===== src/rtl/seq_mult8_ctrl_pkg.sv =====
// Shared constants and FSM state encoding for the 8x8 shift-and-add multiplier controller.
package seq_mult8_ctrl_pkg;

  localparam int OP_W   = 8;
  localparam int PROD_W = 2 * OP_W;

  typedef enum logic [1:0] {
    IDLE = 2'd0,
    RUN  = 2'd1,
    DONE = 2'd2
  } state_t;

endpackage


===== src/rtl/seq_mult8_ctrl.sv =====
// Sequential shift-and-add multiplier controller driving an external 2*OP_W adder.
// Optional macro SEQ_MULT_EARLY_EXIT_EN: finish as soon as the remaining multiplier bits are zero.
module seq_mult8_ctrl #(
  parameter int OP_W = seq_mult8_ctrl_pkg::OP_W
) (
  input  logic                clk,
  input  logic                rst,
  input  logic                start,
  input  logic [OP_W-1:0]     a,
  input  logic [OP_W-1:0]     b,
  output logic [2*OP_W-1:0]   add_a,
  output logic [2*OP_W-1:0]   add_b,
  input  logic [2*OP_W-1:0]   add_sum,
  output logic                busy,
  output logic                done,
  output logic [2*OP_W-1:0]   product
);

  import seq_mult8_ctrl_pkg::*;

  localparam int PW = 2 * OP_W;
  localparam int CW = (OP_W > 1) ? $clog2(OP_W) : 1;
  localparam logic [CW-1:0] LAST_C = CW'(OP_W - 1);
  localparam logic [CW-1:0] ONE_C  = CW'(1);

  state_t          r_state;
  logic            r_busy;
  logic            r_done;
  logic [PW-1:0]   r_acc;
  logic [PW-1:0]   r_mcand;
  logic [OP_W-1:0] r_mplr;
  logic [CW-1:0]   r_count;
  logic [PW-1:0]   r_product;

  state_t          w_state_nxt;
  logic            w_load;
  logic            w_step;
  logic            w_finish;
  logic [PW-1:0]   w_prod_nxt;
  logic [PW-1:0]   w_add_a;
  logic [PW-1:0]   w_add_b;

  assign add_a   = w_add_a;
  assign add_b   = w_add_b;
  assign busy    = r_busy;
  assign done    = r_done;
  assign product = r_product;

  // State register; busy/done are registered decodes of the next state.
  always_ff @(posedge clk) begin
    if (rst) begin
      r_state <= IDLE;
      r_busy  <= 1'b0;
      r_done  <= 1'b0;
    end else begin
      r_state <= w_state_nxt;
      r_busy  <= (w_state_nxt == RUN);
      r_done  <= (w_state_nxt == DONE);
    end
  end

  // Next-state decode and adder operand selection.
  always_comb begin
    w_state_nxt = r_state;
    w_load      = 1'b0;
    w_step      = 1'b0;
    w_finish    = 1'b0;
    w_prod_nxt  = {PW{1'b0}};
    w_add_a     = {PW{1'b0}};
    w_add_b     = {PW{1'b0}};
    case (r_state)
      IDLE, DONE: begin
        if (start) begin
          w_load      = 1'b1;
          w_state_nxt = RUN;
        end else begin
          w_state_nxt = IDLE;
        end
      end
      RUN: begin
        w_add_a = r_acc;
        if (r_mplr[0]) begin
          w_add_b = r_mcand;
        end else begin
          w_add_b = {PW{1'b0}};
        end
`ifdef SEQ_MULT_EARLY_EXIT_EN
        // No multiplier bits left: the accumulator already holds the product.
        if (r_mplr == {OP_W{1'b0}}) begin
          w_finish    = 1'b1;
          w_prod_nxt  = r_acc;
          w_state_nxt = DONE;
        end else begin
          w_step = 1'b1;
          if (r_count == LAST_C) begin
            w_finish    = 1'b1;
            w_prod_nxt  = add_sum;
            w_state_nxt = DONE;
          end else begin
            w_state_nxt = RUN;
          end
        end
`else
        w_step = 1'b1;
        if (r_count == LAST_C) begin
          w_finish    = 1'b1;
          w_prod_nxt  = add_sum;
          w_state_nxt = DONE;
        end else begin
          w_state_nxt = RUN;
        end
`endif
      end
      default: begin
        w_state_nxt = IDLE;
      end
    endcase
  end

  // Operand latch, shift-and-add datapath and product capture.
  always_ff @(posedge clk) begin
    if (rst) begin
      r_acc     <= {PW{1'b0}};
      r_mcand   <= {PW{1'b0}};
      r_mplr    <= {OP_W{1'b0}};
      r_count   <= {CW{1'b0}};
      r_product <= {PW{1'b0}};
    end else begin
      if (w_load) begin
        r_acc   <= {PW{1'b0}};
        r_mcand <= {{OP_W{1'b0}}, a};
        r_mplr  <= b;
        r_count <= {CW{1'b0}};
      end else if (w_step) begin
        r_acc   <= add_sum;
        r_mcand <= {r_mcand[PW-2:0], 1'b0};
        r_mplr  <= {1'b0, r_mplr[OP_W-1:1]};
        r_count <= r_count + ONE_C;
      end else begin
        r_acc   <= r_acc;
        r_mcand <= r_mcand;
        r_mplr  <= r_mplr;
        r_count <= r_count;
      end
      if (w_finish) begin
        r_product <= w_prod_nxt;
      end else begin
        r_product <= r_product;
      end
    end
  end

endmodule

===== config.mk =====
export PLATFORM = asap7
export DESIGN_NAME = seq_mult8_ctrl
export DESIGN_NICKNAME = d
export VERILOG_FILES = /design/src/rtl/seq_mult8_ctrl_pkg.sv /design/src/rtl/seq_mult8_ctrl.sv
export SDC_FILE = /design/constraint.sdc
export NUM_CORES = 1
export LEC_CHECK = 0
export ABC_AREA = 1
export BUFFER_PORTS_ARGS = -buffer_cell BUFx4_ASAP7_75t_R
export CAP_MARGIN = 20
export CORE_AREA = 0.8 0.8 9.9 11
export CORNER = BC
export CTS_CLUSTER_SIZE = 14
export DETAILED_ROUTE_END_ITERATION = 8
export DIE_AREA = 0 0 10.7 11.8
export PLACE_DENSITY = 0.8
export SYNTH_ARGS = -nofsm -noshare
export SYNTH_HDL_FRONTEND = slang
export SYNTH_SLANG_ARGS = --single-unit

===== constraint.sdc =====
# times in ps, capacitances in fF
create_clock -name clk -period 225 [get_ports clk]
set_input_delay 45 -clock clk [delete_from_list [all_inputs] [get_ports clk]]
set_output_delay 45 -clock clk [all_outputs]
set_load 1 [all_outputs]

==> flow_summary_export.csv, run 1 <==
group,metric,value,unit
timing,fmax,4.34,GHz
final_layout,antenna_cells,0,
clock_tree,path_clk_slew,24,ps
drt,drtAntennaViolNets,0,
timing,fin_hold_ws,15.7,ps
final_layout,fillCellCount,484,
power,leakage,0.0406,µW
timing,slew_violations,0,
final_layout,final_cell_mix,"BUFx4 (70), NOR2x1 (62), DFFHQNx1 (59), INVx1 (48), AOI21x1 (40)",
final_layout,drive_gt1_frac,0.334,
power,p_int,695,µW
final_layout,ff_latch_area,17.8,µm²
placed_design,dp_slack,17.9,ps
timing,worst_pin_slew,85.3,ps
clock_tree,clock-sinks,61,
drt,drt_first_pass_iters,3,
timing,slew_headroom,0.733,
clock_tree,clock_path_buffers,2,
final_layout,layoutNonFillerInstCount,556,
global_route,grt_pass1_vias,3373,
clock_tree,htree_num_levels,3,
synth,synth_xor_area_frac,0,
power,ir_drop,0.00492,V
synth,synth_top_area_frac,0.368,
final_layout,final_nets,512,
global_route,grt_usage,0.0938,
final_layout,syn_to_final_growth,31.7,%
final_layout,layout.cells.most_common,"BUFx4",
placed_design,placed_area,58.1,µm²
synth,synthesis.area,48.4,µm²
placed_design,dp_hpwl,653,µm
synth,ys_top_cells_by_area,"DFFHQNx1 (37%), NOR2x1 (12%), AOI21x1 (9.6%), NAND3x1 (9.3%), AOI211x1 (6.9%)",
synth,ys_ff_latch,61,
synth,synth_adder_area_share,0,
timing,fin_worst_skew,3.39,ps
power,power_switching,289,µW
floorplan,die-area,126,µm²
status,outcome,"finished with violations",
setup_path,cp.required,180,ps
timing,period_share,1.02,
synth,synth_largest_area_cell,"DFFHQNx1",
synth,yosys_warnings,1,
power,seqPwrFrac,0.455,
hold_path,hold_path_class,"in -> reg",
placed_design,numPlacedInstances,515,
synth,synth_comb_area_leader,"simple AND/OR/NAND/NOR gates",
global_route,grt_pass1_wl,1510,µm
final_layout,stdcell_area,63.7,µm²
clock_tree,ctsHoldBuffers,0,
synth,syn-mean-instance-area,0.131,µm²
clock_tree,clk_latency,45,ps
floorplan,rows,37,
placed_design,routabilityCongestion,0.533,
timing,rsz0062_at_grt,"true",
synth,ys_seq_area_frac,0.368,
clock_tree,cts_buffers,9,
drt,dr.first_iter.drc_count,75,
clock_tree,tritoncts,"built",
power,power.total,984,µW
setup_path,regToRegSetupSlack,10,ps
setup_path,arrival,185,ps
power,powerDensity,15400,mW/mm²
synth,syn_inst,370,
floorplan,initial_utilization,0.534,
drt,dr_total_vias,3375,
drt,drt_wl_total,927,µm
timing,setup_viol,12,
floorplan,die_y,11.8,µm
drt,route.detailed.drc,0,
floorplan,die_w,10.7,µm
power,p_sw_frac,0.294,
run,maxCapViolCount,0,
floorplan,boundaryPins,85,
setup_path,path_class,"reg -> out",
setup_path,crit_fanout,7,
clock_tree,cts-root-buf,"BUFx2",
timing,period_minus_slack,230,ps
synth,syn_nets,405,
synth,synth_compound_area_frac,0.209,
power,p_comb_frac,0.203,
power,clock_power_share,0.342,
status,violations,"negative setup slack",
drt,avgRoutedWirePerCell,1.67,µm
setup_path,end_kind,"output pin",
setup_path,cp-start-kind,"flop",
timing,hold_violations,0,
synth,ys_types,22,
global_route,grt_overflow,0,
global_route,grt_start_max_net_pins,31,
synth,synth-simple-area-share,0.326,
floorplan,coreArea,90.6,µm²
final_layout,multiInputGateArea,26.6,µm²
drt,viasPerCell,6.07,
placed_design,io_buffers,84,
timing,finalWorstSetupSlack,-5.33,ps
==> per-layer routing <==
metal  vias to the layer above  share of wire  track usage  routed length, µm
M7                           -              0            0                  0
M6                           0              0            0                  0
M5                           0          0.030       0.0341                 28
M4                          49          0.078       0.0283                 72
M3                         168           0.52        0.194                478
M2                        1767           0.37        0.201                347
M1                        1391              -            -                  -
==> worst max-delay path: stages, from the launching register on <==
cell	delay, ps
DFFHQNx2	50
INVx2	12
NOR2x2	12
BUFx6f	20
NAND2x2	15
NOR2x1	9
BUFx4f	15
==> registers in the layout, summed over array words and instances, names as in the netlist <==
register,count
r_state,1
r_mcand,16
r_count,3
product,16
r_mplr,8
done,1
r_acc,16
==> per-stage QoR <==
step                 util  setup TNS [ps]
finish              0.703           -21.5
global route        0.703            -178
CTS                 0.689           -9.59
detailed placement  0.641               0
global placement    0.641               0
floorplan               -               0
==> power by group through the flow <==
stage	Combinational [µW]	Sequential [µW]	Clock, µW
6_report	200	448	336
5_1_grt	208	449	351
4_1_cts	193	447	338
3_5_place_dp	177	463	0
3_3_place_gp	176	463	0
2_1_floorplan	140	461	0
==> repair_timing <==
item                                    CTS  global route
cloned                                    3             1
setup buffers                            14             7
pin swaps                                 8             7
endpoints found under the setup margin   31            32
resized for setup                        24            19
==> layout make-up <==
type | count | area share
Multi-Input combinational cell | 231 | 0.417
Sequential cell | 61 | 0.280
Timing Repair Buffer | 122 | 0.203
Inverter | 52 | 0.0375
Tap cell | 74 | 0.0339
Clock buffer | 15 | 0.0275
Clock inverter | 1 | 0.00114
==> path summary, 6_finish.rpt <==
check	startpoint	cells after the start	to
setup / recovery	done	6	add_b[13]
hold / removal	a[0]	3	r_mcand[0]
setup reg to reg	done	8	r_acc[6]
hold reg to reg	r_acc[0]	1	r_acc[0]
==> cell families (layout without fill, tap and decap cells) <==
kind of cell           count (synthesis)  in the layout
DFF                                   61             61
AOI/OAI and AO/OA                     77             77
and+or+nand+nor                      154            154
buffers and inverters                 78            190
==> cell usage after synthesis <==
| master | number |
|---|---|
| NOR2x1 | 67 |
| DFFHQNx1 | 61 |
| INVx1 | 48 |
| AOI21x1 | 40 |
| NAND2x1 | 36 |
| NAND3x1 | 28 |
| AOI211x1 | 19 |
| OAI21x1 | 18 |
| AND3x1 | 17 |
| BUFx3 | 11 |
| BUFx2 | 10 |
| BUFx6f | 3 |
| INVx3 | 2 |
| NAND2x2 | 2 |
| AND2x2 | 1 |
| AND2x4 | 1 |
| BUFx4 | 1 |
| BUFx4f | 1 |
| INVx2 | 1 |
| INVx4 | 1 |
| NOR3x1 | 1 |
| OR2x2 | 1 |
(Power assumes the default switching activity.)
==> inputs of run 2 (changes only) <==
- CTS_BUF_LIST: not set -> BUFx4_ASAP7_75t_R BUFx8_ASAP7_75t_R BUFx16f_ASAP7_75t_R
==> flow_summary_export.csv, run 2 (synthesis results as in run 1) <==
group,metric,value,unit
placed_design,placed_area,58.1,µm²
hold_path,hold_path_class,"in -> reg",
hold_path,hold_path_depth,3,
floorplan,coreArea,90.6,µm²
final_layout,layout.cells.most_common,"BUFx4",
setup_path,rr_endpoint,"r_acc[14]",
floorplan,rows,37,
global_route,grt_start_max_net_pins,31,
timing,setup_viol,7,
final_layout,drive_gt1_frac,0.349,
floorplan,die_w,10.7,µm
status,outcome,"finished with violations",
placed_design,dp_hpwl,653,µm
setup_path,reg2reg_depth,8,
timing,fin_worst_skew,2.48,ps
timing,fmax,4.38,GHz
run,maxCapViolCount,0,
clock_tree,clock_path_buffers,2,
drt,avgRoutedWirePerCell,1.69,µm
floorplan,initial_utilization,0.534,
placed_design,routabilityCongestion,0.533,
setup_path,regToRegSetupSlack,13,ps
setup_path,cp.buffers_inverters,3,
setup_path,crit_chain,"INVx2 > NOR2x2 > BUFx6f > NAND2x2 > NOR2x1 > BUFx4f",
hold_path,holdPathEnd,"r_mcand[0]",
setup_path,cp.required,180,ps
power,ir_drop,0.00443,V
global_route,grt_pass1_wl,1520,µm
setup_path,path_class,"reg -> out",
clock_tree,tritoncts,"built",
clock_tree,path_clk_slew,15,ps
floorplan,die-area,126,µm²
status,violations,"negative setup slack",
floorplan,die_y,11.8,µm
clock_tree,clock-sinks,61,
placed_design,io_buffers,84,
placed_design,dp_slack,17.9,ps
drt,route.detailed.drc,0,
drt,dr_total_vias,3381,
final_layout,final_nets,511,
timing,hold_violations,0,
floorplan,boundaryPins,85,
power,powerDensity,15800,mW/mm²
drt,drt_wl_total,936,µm
setup_path,end_kind,"output pin",
global_route,grt_pass1_vias,3363,
setup_path,cp_top_family,"flip-flops",
setup_path,cpMaxStageDelayCell,"DFFHQNx2",
timing,slew_violations,0,
timing,worst_pin_slew,81.7,ps
timing,period_share,1.02,
drt,viasPerCell,6.09,
drt,dr.first_iter.drc_count,72,
final_layout,syn_to_final_growth,33.5,%
timing,slew_headroom,0.745,
timing,finalWorstSetupSlack,-3.55,ps
timing,fin_hold_ws,16.9,ps
clock_tree,cts_buffers,9,
setup_path,cp-start-kind,"flop",
setup_path,timing.rr.start,"done",
global_route,grt_usage,0.0940,
final_layout,stdcell_area,64.6,µm²
global_route,grt_overflow,0,
timing,rsz0062_at_grt,"true",
clock_tree,ctsHoldBuffers,0,
final_layout,fillCellCount,485,
setup_path,slowest_delay,48,ps
setup_path,crit_fanout,7,
hold_path,min_from,"a[0]",
clock_tree,cts-root-buf,"BUFx4",
final_layout,final_cell_mix,"BUFx4 (72), DFFHQNx1 (59), NOR2x1 (54), INVx1 (48), AOI21x1 (40)",
drt,drtAntennaViolNets,0,
clock_tree,htree_num_levels,3,
clock_tree,clk_latency,46,ps
drt,drt_first_pass_iters,3,
placed_design,numPlacedInstances,515,
final_layout,layoutNonFillerInstCount,555,
final_layout,antenna_cells,0,
power,leakage,0.0416,µW
setup_path,arrival,184,ps
timing,period_minus_slack,229,ps
==> run 2: changes by cell type in the layout (fill, tap and decap cells not counted), sizes merged <==
cell	delta
BUF	-2
INV	+1
==> run 2: worst min-delay path, cell delays in order <==
cell and delay [ps]:
BUFx4 16, NOR2x1 7, AOI211x1 6
==> run 2: report_power, final <==
group	internal, µW	switching, µW
Combinational	83.5	120
Clock	208	155
Sequential	434	17.7
==> run 2: metal layers <==
| layer | up-vias | routed length [µm] | global-route usage | part of all wire |
|---|---|---|---|---|
| M2 | 1772 | 349 | 0.203 | 0.37 |
| M3 | 174 | 482 | 0.194 | 0.51 |
| M6 | 0 | 0 | 0 | 0 |
| M5 | 0 | 29 | 0.0294 | 0.031 |
| M7 | - | 0 | 0 | 0 |
| M4 | 46 | 75 | 0.0322 | 0.080 |
| M1 | 1389 | - | - | - |
==> run 2: worst max-delay path by stage <==
stage                end  start  depth (start not counted)
3_5_place_dp    add_b[1]   done                          5
6_report       add_b[11]   done                          6
4_1_cts        add_b[11]   done                          6
2_1_floorplan  add_b[10]   done                          5
5_1_grt        add_b[11]   done                          6
3_3_place_gp    add_b[2]   done                          5
==> run 2: layout make-up <==
class	instances	area, µm²	share of cell area
repair buffers	121	13.2	0.205
inverters	52	2.39	0.0370
flip-flops and latches	61	17.8	0.276
well taps	74	2.16	0.0334
multi-input cells	231	27.0	0.418
clock buffers	14	1.87	0.0289
clock inverters	2	0.131	0.00203
==> run 2: timing repair <==
action | CTS | global route
setup buffers | 8 | 12
pin swaps | 1 | 9
endpoints found under the setup margin | 31 | 32
cloned | 4 | 0
resized for setup | 13 | 54
==> run 2: per-stage QoR <==
step | util | total power [µW] | setup TNS, ps
after floorplan | - | 600 | 0
after CTS | 0.682 | 1010 | -21.2
final | 0.713 | 1020 | -13.1
after detailed placement | 0.641 | 640 | 0
after global routing | 0.713 | 1040 | -124
after global placement | 0.641 | 639 | 0
==> inputs of run 3 (changes only) <==
- CTS_BUF_LIST: BUFx4_ASAP7_75t_R BUFx8_ASAP7_75t_R BUFx16f_ASAP7_75t_R -> BUFx8_ASAP7_75t_R
==> flow_summary_export.csv, run 3 (synthesis results as in run 1) <==
group,metric,value,unit
status,outcome,"complete, no violations",
drt,viasPerCell,6.03,
clock_tree,clock_path_buffers,2,
power,powerDensity,16700,mW/mm²
power,ir_drop,0.00489,V
final_layout,fillCellCount,482,
hold_path,min_from,"a[0]",
drt,dr.first_iter.drc_count,97,
timing,fin_worst_skew,1.92,ps
floorplan,coreArea,90.6,µm²
timing,slew_headroom,0.733,
drt,drt_wl_total,916,µm
placed_design,routabilityCongestion,0.533,
global_route,grt_overflow,0,
power,seqPwrFrac,0.429,
floorplan,boundaryPins,85,
power,power.total,1050,µW
power,leakage,0.0396,µW
timing,worst_pin_slew,85.5,ps
power,p_int,761,µW
global_route,grt_pass1_wl,1460,µm
floorplan,die_w,10.7,µm
drt,route.detailed.drc,0,
global_route,grt_start_max_net_pins,31,
timing,period_minus_slack,221,ps
timing,slew_violations,0,
floorplan,initial_utilization,0.534,
floorplan,rows,37,
timing,fin_hold_ws,24.2,ps
clock_tree,tritoncts,"built",
power,power_switching,293,µW
final_layout,antenna_cells,0,
setup_path,crit_fanout,7,
setup_path,arrival,176,ps
clock_tree,cts_buffers,9,
power,clock_power_share,0.387,
power,p_comb_frac,0.184,
setup_path,startpoint,"done",
timing,fmax,4.52,GHz
drt,avgRoutedWirePerCell,1.67,µm
setup_path,reg2reg_depth,7,
drt,drtAntennaViolNets,0,
floorplan,die_y,11.8,µm
final_layout,final_nets,506,
run,maxCapViolCount,0,
setup_path,timing.rr.start,"r_state[0]",
drt,dr_total_vias,3319,
placed_design,dp_hpwl,653,µm
clock_tree,cts-root-buf,"BUFx8",
placed_design,numPlacedInstances,515,
clock_tree,clock-sinks,61,
final_layout,drive_gt1_frac,0.315,
floorplan,die-area,126,µm²
placed_design,io_buffers,84,
setup_path,path_class,"reg -> out",
power,p_sw_frac,0.278,
timing,hold_violations,0,
hold_path,hold_path_depth,3,
final_layout,layout.cells.most_common,"BUFx4",
timing,setup_viol,0,
final_layout,layoutNonFillerInstCount,550,
timing,rsz0062_at_grt,"true",
final_layout,utilization,0.696,
timing,period_share,0.984,
global_route,grt_usage,0.0902,
final_layout,final_cell_mix,"BUFx4 (80), NOR2x1 (66), DFFHQNx1 (59), INVx1 (49), AOI21x1 (40)",
setup_path,cp.required,180,ps
hold_path,hold_path_class,"in -> reg",
clock_tree,clk_latency,39,ps
global_route,grt_pass1_vias,3266,
setup_path,cp-start-kind,"flop",
clock_tree,path_clk_slew,11,ps
drt,drt_first_pass_iters,3,
clock_tree,htree_num_levels,3,
setup_path,end_kind,"output pin",
final_layout,syn_to_final_growth,30.4,%
run 3: cell types whose count changed in the layout (fill, tap and decap cells not counted), moves of 4 or more:
cell,change
BUFx3,-4
BUFx4,+8
BUFx4f,-6
BUFx6f,-12
BUFx8,+9
NOR2x1,+12
NOR2x2,-12
run 3: worst paths after layout:
path,slack [ps],endpoint
max,4,add_b[13]
min reg2reg,42,r_acc[0]
max reg2reg,34,r_acc[8]
min,24,r_mcand[0]
run 3: timing repair:
item,CTS,global route
setup endpoints to repair,21,20
hold buffers,0,0
cloned,0,3
pin swaps,0,7
setup buffers,2,14
resized for setup,5,17
run 3: metrics by stage:
step           worst slack (ps)  area (µm²)  TNS, ps
2_1_floorplan              36.5        48.4        0
3_3_place_gp               21.6        58.1        0
3_5_place_dp               17.9        58.1        0
4_1_cts                   0.564        60.8        0
5_1_grt                   -2.49        63.1    -6.72
6_report                   3.64        63.1        0
run 3: power by group through the flow:
stage / combinational, µW / sequential (µW) / clock [µW]
5_1_grt: 203 / 453 / 422
2_1_floorplan: 140 / 461 / 0
3_3_place_gp: 176 / 463 / 0
3_5_place_dp: 177 / 463 / 0
4_1_cts: 179 / 452 / 409
6_report: 194 / 452 / 408
run 3: per-layer routing:
metal	global-route usage	wire length, µm
M7	0	0
M6	0	0
M5	0.0294	29
M4	0.0322	78
M3	0.187	469
M2	0.191	338
run 3: cell type report:
class | count | area, µm² | area share
Tap cell | 74 | 2.16 | 0.0342
Sequential cell | 61 | 17.8 | 0.282
Multi-Input combinational cell | 231 | 26.3 | 0.417
Inverter | 52 | 2.39 | 0.0379
Clock inverter | 4 | 0.262 | 0.00416
Clock buffer | 12 | 2.10 | 0.0333
Timing Repair Buffer | 116 | 12.1 | 0.191
run 3: critical path, cell delays in order (launching register included):
cell and delay [ps]:
DFFHQNx2 47, INVx2 12, NOR2x2 11, BUFx6f 19, NAND2x2 13, NOR2x1 8, BUFx4 20
